**config.mk**
```make
export PLATFORM = ihp-sg13g2
export DESIGN_NAME = vmicro16_mem_arb
export DESIGN_NICKNAME = d
export VERILOG_FILES = /design/src/rtl/vmicro16_mem_arb_pkg.sv /design/src/rtl/vmicro16_rr_pick.sv /design/src/rtl/vmicro16_mem_arb.sv
export SDC_FILE = /design/constraint.sdc
export NUM_CORES = 1
export LEC_CHECK = 0
export BUFFER_PORTS_ARGS = -buffer_cell sg13g2_buf_2
export CORE_MARGIN = 17
export CORE_UTILIZATION = 47
export DETAILED_ROUTE_END_ITERATION = 10
export PLACE_DENSITY = 0.91
export SYNTH_ARGS = -nofsm -noshare
export SYNTH_HDL_FRONTEND = slang
export SYNTH_SLANG_ARGS = --single-unit
export TNS_END_PERCENT = 1
```
**constraint.sdc**
```tcl
create_clock -name clk -period 1.2 [get_ports clk]
set_input_delay 0.12 -clock clk [delete_from_list [all_inputs] [get_ports clk]]
set_output_delay 0.12 -clock clk [all_outputs]
set_load 0.02 [all_outputs]
```
**src/rtl/vmicro16_mem_arb_pkg.sv**
```systemverilog
// vmicro16_mem_arb_pkg: shared state encodings and helpers for the BRAM arbiter.
package vmicro16_mem_arb_pkg;
   typedef enum logic [1:0] {
      IDLE  = 2'd0,
      ISSUE = 2'd1,
      RESP  = 2'd2
   } arb_state_t;

   function automatic int rr_next(input int idx, input int n);
      return (idx + 1) % n;
   endfunction
endpackage

```
**src/rtl/vmicro16_rr_pick.sv**
```systemverilog
// vmicro16_rr_pick: combinational round-robin pick, first requester at or after ptr.
module vmicro16_rr_pick #(
   parameter int N  = 4,
   parameter int PW = $clog2(N)
) (
   input  logic [N-1:0]  req,
   input  logic [PW-1:0] ptr,
   output logic          valid,
   output logic [PW-1:0] index
);
   logic [PW-1:0] j;
   // Walk from the farthest candidate back to ptr so the nearest one wins.
   always_comb begin
      valid = |req;
      index = '0;
      j = '0;
      for (int k = N - 1; k >= 0; k--) begin
         j = PW'((int'(ptr) + k) % N);
         if (req[j]) index = j;
      end
   end
endmodule

```
**src/rtl/vmicro16_mem_arb.sv**
```systemverilog
// vmicro16_mem_arb: round-robin arbiter giving NUM_PORTS requesters access to one
// single-port BRAM, one access per IDLE -> ISSUE -> RESP transaction.
module vmicro16_mem_arb
   import vmicro16_mem_arb_pkg::*;
#(
   parameter int NUM_PORTS  = 4,
   parameter int DATA_WIDTH = 16
) (
   input  logic                            clk,
   input  logic                            reset,
   input  logic [NUM_PORTS-1:0]            req_valid,
   input  logic [NUM_PORTS-1:0]            req_we,
   input  logic [NUM_PORTS*DATA_WIDTH-1:0] req_addr,
   input  logic [NUM_PORTS*DATA_WIDTH-1:0] req_wdata,
   output logic [NUM_PORTS-1:0]            ack,
   output logic [DATA_WIDTH-1:0]           rdata,
   output logic                            busy,
   output logic [DATA_WIDTH-1:0]           mem_addr,
   output logic [DATA_WIDTH-1:0]           mem_in,
   output logic                            mem_we,
   input  logic [DATA_WIDTH-1:0]           mem_out
);
   localparam int PW = $clog2(NUM_PORTS);

   arb_state_t            state_q, state_d;
   logic [PW-1:0]         ptr_q, ptr_d, idx_q, idx_d, pick_idx;
   logic                  we_q, we_d, pick_valid;
   logic [DATA_WIDTH-1:0] addr_q, addr_d, wdata_q, wdata_d, rdata_q, rdata_d;

   vmicro16_rr_pick #(.N(NUM_PORTS), .PW(PW)) u_pick (
      .req   (req_valid),
      .ptr   (ptr_q),
      .valid (pick_valid),
      .index (pick_idx)
   );

   always_comb begin
      state_d = state_q;
      ptr_d   = ptr_q;
      idx_d   = idx_q;
      we_d    = we_q;
      addr_d  = addr_q;
      wdata_d = wdata_q;
      rdata_d = rdata_q;
      case (state_q)
         IDLE: if (pick_valid) begin
            state_d = ISSUE;
            idx_d   = pick_idx;
            ptr_d   = PW'(rr_next(int'(pick_idx), NUM_PORTS));
            we_d    = req_we[pick_idx];
            addr_d  = req_addr[pick_idx*DATA_WIDTH +: DATA_WIDTH];
            wdata_d = req_wdata[pick_idx*DATA_WIDTH +: DATA_WIDTH];
         end
         ISSUE: state_d = RESP;
         RESP: begin
            state_d = IDLE;
            rdata_d = we_q ? rdata_q : mem_out;
         end
         default: state_d = IDLE;
      endcase
   end

   always_ff @(posedge clk) begin
      if (reset) begin
         state_q <= IDLE;
         ptr_q   <= '0;
         idx_q   <= '0;
         we_q    <= 1'b0;
         addr_q  <= '0;
         wdata_q <= '0;
         rdata_q <= '0;
      end else begin
         state_q <= state_d;
         ptr_q   <= ptr_d;
         idx_q   <= idx_d;
         we_q    <= we_d;
         addr_q  <= addr_d;
         wdata_q <= wdata_d;
         rdata_q <= rdata_d;
      end
   end

   // Read data is forwarded straight from the BRAM during RESP so it lines up with ack.
   always_comb begin
      busy     = state_q != IDLE;
      mem_we   = (state_q == ISSUE) && we_q;
      mem_addr = addr_q;
      mem_in   = wdata_q;
      ack      = (state_q == RESP) ? (NUM_PORTS'(1) << idx_q) : '0;
      rdata    = ((state_q == RESP) && !we_q) ? mem_out : rdata_q;
   end
endmodule
```
==> results.py, run 1 <==
metrics = {
    "worst_setup_path": {
        "ff2ff_path_depth": 9,
        "slowest_stage": "dfrbpq_2",
        "cp.arrival_ns": 1.34,
        "crit_top_cell": "a22oi_1",
        "required_ns": 1.31,
        "path_depth": 9,
        "path_class": "reg -> reg",
        "slowest_delay_ns": 0.20,
        "start_kind": "flop",
        "cp_max_fo": 8,
        "end_kind": "flop",
        "path_delay_family": "buffers and inverters",
        "critical_path_buf_inv_count": 4,
        "worstPathCellList": "inv_4 -> a22oi_1 -> a22oi_1 -> buf_2 -> buf_8 -> buf_16 -> mux2_1 -> a22oi_1 -> nand2_1",
    },
    "sta": {
        "final.setup_skew_ns": 0.006105,
        "worst_slew_pin_slew_ns": 0.1710,
        "timing.fmax_mhz": 813.7,
        "timing.final.hold_violations": 0,
        "post-route-period-util": 1.024,
        "setup_viol": 2,
        "relSlewSlack": 0.9318,
        "slew_viol_final": 0,
        "rsz0062_at_grt": "yes",
        "drv_fanout": 0,
        "fin_crit_ns": 1.229,
        "timing.final.ws_setup_ns": -0.02894,
    },
    "clock_network": {
        "cts_buffer_depth": 2,
        "clockRootBuffer": "buf_4",
        "htree_levels": 3,
        "clk_latency_ns": 0.23,
        "cts_tree": "done",
        "hold_buffers": 0,
        "cts_buffers": 9,
        "clock-sinks": 55,
        "path_clk_slew_ns": 0.05,
    },
    "route": {
        "firstDrtPassIters": 4,
        "wl_metal3_um": 7064,
        "wl_per_cell_um": 26.69,
        "avgViaCountPerCell": 5.287,
        "metal2Wirelength_um": 8720,
        "routed_wl_um": 16470,
        "ant_nets": 0,
        "drt_iter0_drc": 211,
        "top_layer": "Metal4",
        "drc": 0,
        "route.metal4.wl_um": 685,
        "vias": 3262,
    },
    "pwr": {
        "sw_frac_of_total": 0.2255,
        "seq_power_share": 0.565,
        "internal-power_w": 0.003928,
        "total_power_w": 0.005072,
        "p_switching_w": 0.001143,
        "clockPowerShare": 0.128,
        "combPwrFrac": 0.307,
        "leakagePower_nw": 296.2,
        "peakVddDrop_mv": 9.259,
        "powerDensity_mw_per_mm2": 587.0,
    },
    "global_route": {
        "grt_antenna_before_repair": 0,
        "grt_util_all_layers": 0.1002,
        "grt_overflow": 0,
        "grt_max_degree": 9,
        "grt_pass1_wl_um": 24000,
        "grt_pass1_vias": 3326,
    },
    "final_layout": {
        "final_util": 0.7017,
        "nets": 772,
        "num_antenna_cells": 0,
        "final_common_cell": "buf_2",
        "layout-drive-gt1-share": 0.4149,
        "final_cell_mix": "215 x buf_2, 82 x mux2_1, 68 x nand2_1",
        "area.growth.synth_to_final_pct": 44.08,
        "fin_cells": 617,
    },
    "yosys": {
        "yosys.area_share.simple": 0.1471,
        "syn_inst": 323,
        "yosysTopAreaCell": "dfrbpq_1",
        "synth-xor-area-share": 0.002421,
        "ys.flop_type": "dfrbpq_1",
        "syn-cell-area_mm2": 0.005997,
        "syn_area_per_cell_um2": 18.57,
        "yosys_warnings": 1,
        "synth_comb_area_leader": "multiplexers",
        "ys_ff_latch": 55,
        "synth.distinct_cells": 26,
        "synthTopCellsByArea": "dfrbpq_1 45%, mux2_1 25%, nand2_1 8.2%",
        "synth_mux_area_frac": 0.2482,
        "synth_compound_area_frac": 0.07664,
        "synth_seq_area_share": 0.4494,
        "yosys.area.top_type_share": 0.4494,
    },
    "worst_hold_path": {
        "hold_depth": 2,
        "hp-class": "in -> reg",
    },
    "run_status": {
        "violations": "setup timing",
        "status": "finished with violations",
    },
    "placed_design": {
        "gp_congestion": 0.6342,
        "hpwl_um": 14160,
        "dp.cells": 601,
        "io_buffers": 207,
    },
    "floorplan": {
        "nWellTaps": 0,
        "die_w_um": 147.0,
        "core_mm2": 0.01231,
        "rows": 29,
        "die_area_mm2": 0.02160,
        "initial_core_util": 0.4870,
        "die_h_um": 147.0,
        "io-pin-count": 208,
    },
    "run": {
        "timing.max_cap.violations": 0,
    },
}
[state kept, by name, indices dropped and copies added, names as in the netlist]
signal    count
ptr_q         2
mem_in       16
idx_q         2
state_q       2
we_q          1
mem_addr     16
rdata_q      16
[per-stage QoR]
step / hold WS [ns] / cell area [µm²] / TNS (ns) / setup WS [ns]
global route: 0.03528 / 8640 / -3.247 / -0.1064
global placement: 0.2694 / 8344 / -0.3467 / -0.03474
detailed placement: 0.2751 / 8344 / -1.817 / -0.1049
CTS: 0.03680 / 8598 / -0.4606 / -0.04894
floorplan: 0.2728 / 6389 / 0 / 0.1677
finish: 0.04459 / 8640 / -0.02903 / -0.02894
[worst reg2reg max path, stage delays in order (launching register included)]
cell and delay (ns):
dfrbpq_2 0.20, inv_4 0.03, a22oi_1 0.06, a22oi_1 0.15, buf_2 0.13, buf_8 0.09, buf_16 0.08, mux2_1 0.16
a22oi_1 0.12, nand2_1 0.10
[layer usage]
metal,vias up,global-route usage
Metal1,1700,-
Metal2,1426,0.2611
Metal3,136,0.1526
Metal4,0,0
Metal5,-,0
[what timing repair did]
item,in CTS,in global routing
setup endpoints to repair,42,48
pin swaps,12,8
resized for setup,13,6
setup buffers,4,2
cloned,0,0
[final cells by class]
type / instances / area, µm²
clock buffer: 9 / 130.6
clock inverter: 1 / 5.443
fill: 595 / 3672
inverter: 9 / 56.25
multi-input combinational: 235 / 2847
sequential: 55 / 2698
tie: 55 / 399.2
timing repair buffer: 253 / 2504
[cell families (layout without fill, tap and decap cells)]
logic type,Yosys count,after routing
AND/OR/NAND/NOR,109,109
multiplexers,82,82
flip-flops,55,55
AO/OA/AOI/OAI,43,43
buffers and inverters,32,272
other,1,55
XOR/XNOR,1,1
[path summary, 6_finish.rpt]
check                                   to                     from  slack (ns)
setup / recovery  mem_addr[5]$_SDFFE_PP0P_    ptr_q[0]$_SDFFE_PP0P_       -0.03
hold / removal     rdata_q[3]$_SDFFE_PP0P_                    reset        0.04
hold reg to reg    mem_in[11]$_SDFFE_PP0P_  mem_in[11]$_SDFFE_PP0P_        0.29
setup reg to reg  mem_addr[5]$_SDFFE_PP0P_    ptr_q[0]$_SDFFE_PP0P_       -0.03
[cells in the mapped netlist (2+ instances only)]
master and instances:
buf_8 4, dfrbpq_1 55, inv_1 7, nor2_1 7
a21oi_1 5, nor2_2 4, buf_2 4, nor2b_1 17
buf_16 3, nand2_1 68, buf_4 6, mux2_1 82
buf_1 6, a22oi_1 36, inv_2 2, nor3_1 7
[power by group through the flow]
stage,registers (W),clock network (W),logic [W]
after CTS,0.00287,0.000673,0.00153
after global placement,0.00289,0,0.00142
after global routing,0.00288,0.000738,0.00166
after detailed placement,0.00290,0,0.00147
final,0.00287,0.000648,0.00156
after floorplan,0.00299,0,0.000876
No activity file was read; power rests on OpenSTA's default activity.
==> inputs of run 2 (changes only) <==
- CELL_PAD_IN_SITES_DETAIL_PLACEMENT: unset -> 1
- CELL_PAD_IN_SITES_GLOBAL_PLACEMENT: unset -> 1
- CORE_UTILIZATION: 47 -> 30
- PLACE_DENSITY: 0.91 -> 0.79
==> run 2 against run 1 <==
Total power is 9.0% higher. Die area is 42% higher. Non-clock buffer count is 16 higher. Clock power is 51% higher. Sequential cell count stayed put. The flow now finishes without violations. Largest power group unchanged. Clock skew is 0.0036 ns lower. Register-to-register slack better by 0.04 ns.
==> results.py, run 2 (synthesized netlist as in run 1, its figures left out) <==
metrics = {
    "worst_setup_path": {
        "path_delay_family": "buffers and inverters",
        "required_ns": 1.26,
        "slowest_delay_ns": 0.20,
        "crit_top_cell": "a22oi_1",
        "worstPathCellList": "inv_4 -> a22oi_1 -> a22oi_1 -> buf_2 -> buf_8 -> buf_16 -> buf_16 -> mux2_1 -> a22oi_1 -> nand2_1",
        "slowest_stage": "dfrbpq_2",
        "ff2ff_path_depth": 10,
        "path_class": "reg -> reg",
        "cp_max_fo": 8,
        "critical_path_buf_inv_count": 5,
        "start_kind": "flop",
        "rr_startpoint": "ptr_q[0]$_SDFFE_PP0P_",
        "reg2reg_slack_ns": 0.01,
        "cp.arrival_ns": 1.25,
        "end_kind": "flop",
        "reg2reg_to": "mem_in[0]$_SDFFE_PP0P_",
    },
    "clock_network": {
        "cts_buffers": 9,
        "htree_levels": 3,
        "path_clk_slew_ns": 0.03,
        "cts_tree": "done",
        "clockRootBuffer": "buf_8",
        "clk_latency_ns": 0.18,
        "cts_buffer_depth": 2,
        "clock-sinks": 55,
    },
    "global_route": {
        "grt_max_degree": 9,
        "grt_pass1_wl_um": 26080,
        "grt_antenna_before_repair": 0,
        "grt_pass1_vias": 3663,
        "grt_util_all_layers": 0.07603,
        "grt_overflow": 0,
    },
    "sta": {
        "fin_crit_ns": 1.190,
        "rsz0062_at_grt": "yes",
        "timing.final.hold_violations": 0,
        "slew_viol_final": 0,
        "worst_slew_pin_slew_ns": 0.1816,
        "final.setup_skew_ns": 0.002527,
        "post-route-period-util": 0.9920,
        "drv_fanout": 0,
        "fin_setup_tns_ns": 0,
        "relSlewSlack": 0.9276,
        "setup_viol": 0,
        "timing.fmax_mhz": 840.1,
    },
    "floorplan": {
        "nWellTaps": 0,
        "rows": 36,
        "die_h_um": 175.4,
        "io-pin-count": 208,
        "die_w_um": 175.4,
        "die_area_mm2": 0.03076,
        "core_mm2": 0.01914,
        "initial_core_util": 0.3133,
    },
    "pwr": {
        "powerDensity_mw_per_mm2": 612.1,
        "total_power_w": 0.005529,
        "leakagePower_nw": 635.6,
        "peakVddDrop_mv": 7.788,
    },
    "placed_design": {
        "gp_congestion": 0.6162,
        "io_buffers": 207,
        "hpwl_um": 15490,
    },
    "worst_hold_path": {
        "min_from": "reset",
        "holdPathEnd": "state_q[0]$_SDFFE_PP0P_",
        "hold_depth": 2,
        "hp-class": "in -> reg",
    },
    "final_layout": {
        "fill_cells": 1353,
        "layout-drive-gt1-share": 0.4171,
        "num_antenna_cells": 0,
        "area.growth.synth_to_final_pct": 50.65,
        "final_cell_mix": "215 x buf_2, 81 x mux2_1, 68 x nand2_1",
        "nets": 788,
        "final_common_cell": "buf_2",
    },
    "route": {
        "routed_wl_um": 17930,
        "vias": 3207,
        "drt_iter0_drc": 112,
        "avgViaCountPerCell": 5.066,
        "drc": 0,
        "wl_per_cell_um": 28.33,
        "ant_nets": 0,
        "firstDrtPassIters": 4,
    },
    "run": {
        "timing.max_cap.violations": 0,
    },
    "run_status": {
        "status": "complete, no violations",
    },
}
-- run 2: worst max path at each step --
stage	from	to	slack (ns)	cells past startpoint
after floorplan	ptr_q[0]$_SDFFE_PP0P_	mem_addr[0]$_SDFFE_PP0P_	0.17	9
after global placement	ptr_q[1]$_SDFFE_PP0P_	mem_addr[1]$_SDFFE_PP0P_	-0.05	9
after detailed placement	req_valid[0]	mem_addr[15]$_SDFFE_PP0P_	-0.1	10
after CTS	ptr_q[0]$_SDFFE_PP0P_	mem_addr[3]$_SDFFE_PP0P_	-0.003	10
after global routing	ptr_q[0]$_SDFFE_PP0P_	mem_addr[1]$_SDFFE_PP0P_	-0.06	10
final	ptr_q[0]$_SDFFE_PP0P_	mem_in[0]$_SDFFE_PP0P_	0.01	10
-- run 2: metrics by stage --
| step | cells | util | hold slack [ns] | area (µm²) | setup WS [ns] |
|---|---|---|---|---|---|
| after floorplan | 377 | - | 0.2728 | 6389 | 0.1677 |
| after global placement | 610 | 0.4437 | 0.2686 | 8491 | -0.05183 |
| after detailed placement | 610 | 0.4437 | 0.2732 | 8491 | -0.09802 |
| after CTS | 624 | 0.4630 | 0.08153 | 8862 | -0.002678 |
| after global routing | 633 | 0.4720 | 0.07860 | 9034 | -0.05735 |
| final | 633 | 0.4720 | 0.08780 | 9034 | 0.009597 |
-- run 2: cell type report --
| type | count | area, µm² | share of cell area |
|---|---|---|---|
| clock buffer | 9 | 212.3 | 0.02350 |
| clock inverter | 1 | 5.443 | 0.0006025 |
| inverter | 9 | 56.25 | 0.006226 |
| multi-input combinational | 235 | 2859 | 0.3165 |
| sequential | 55 | 2700 | 0.2989 |
| tie | 55 | 399.2 | 0.04419 |
| timing repair buffer | 269 | 2801 | 0.3101 |
-- run 2: metal layers --
layer   global-route usage  up-vias  wire length, µm
Metal3              0.1326       18             8749
Metal1                   -     1737                -
Metal5                   0        -                0
Metal2              0.1759     1452             9086
Metal4                   0        0               95
-- run 2: repair_timing --
action	4_1_cts	5_1_grt
pin swaps	14	29
resized for setup	17	15
setup endpoints to repair	46	49
setup buffers	4	9
hold buffers	0	0
-- run 2: where the power goes --
part	internal, W	switching, W
sequential	0.00280	0.0000785
combinational	0.000954	0.000720
clock	0.000554	0.000422
total	0.00431	0.00122
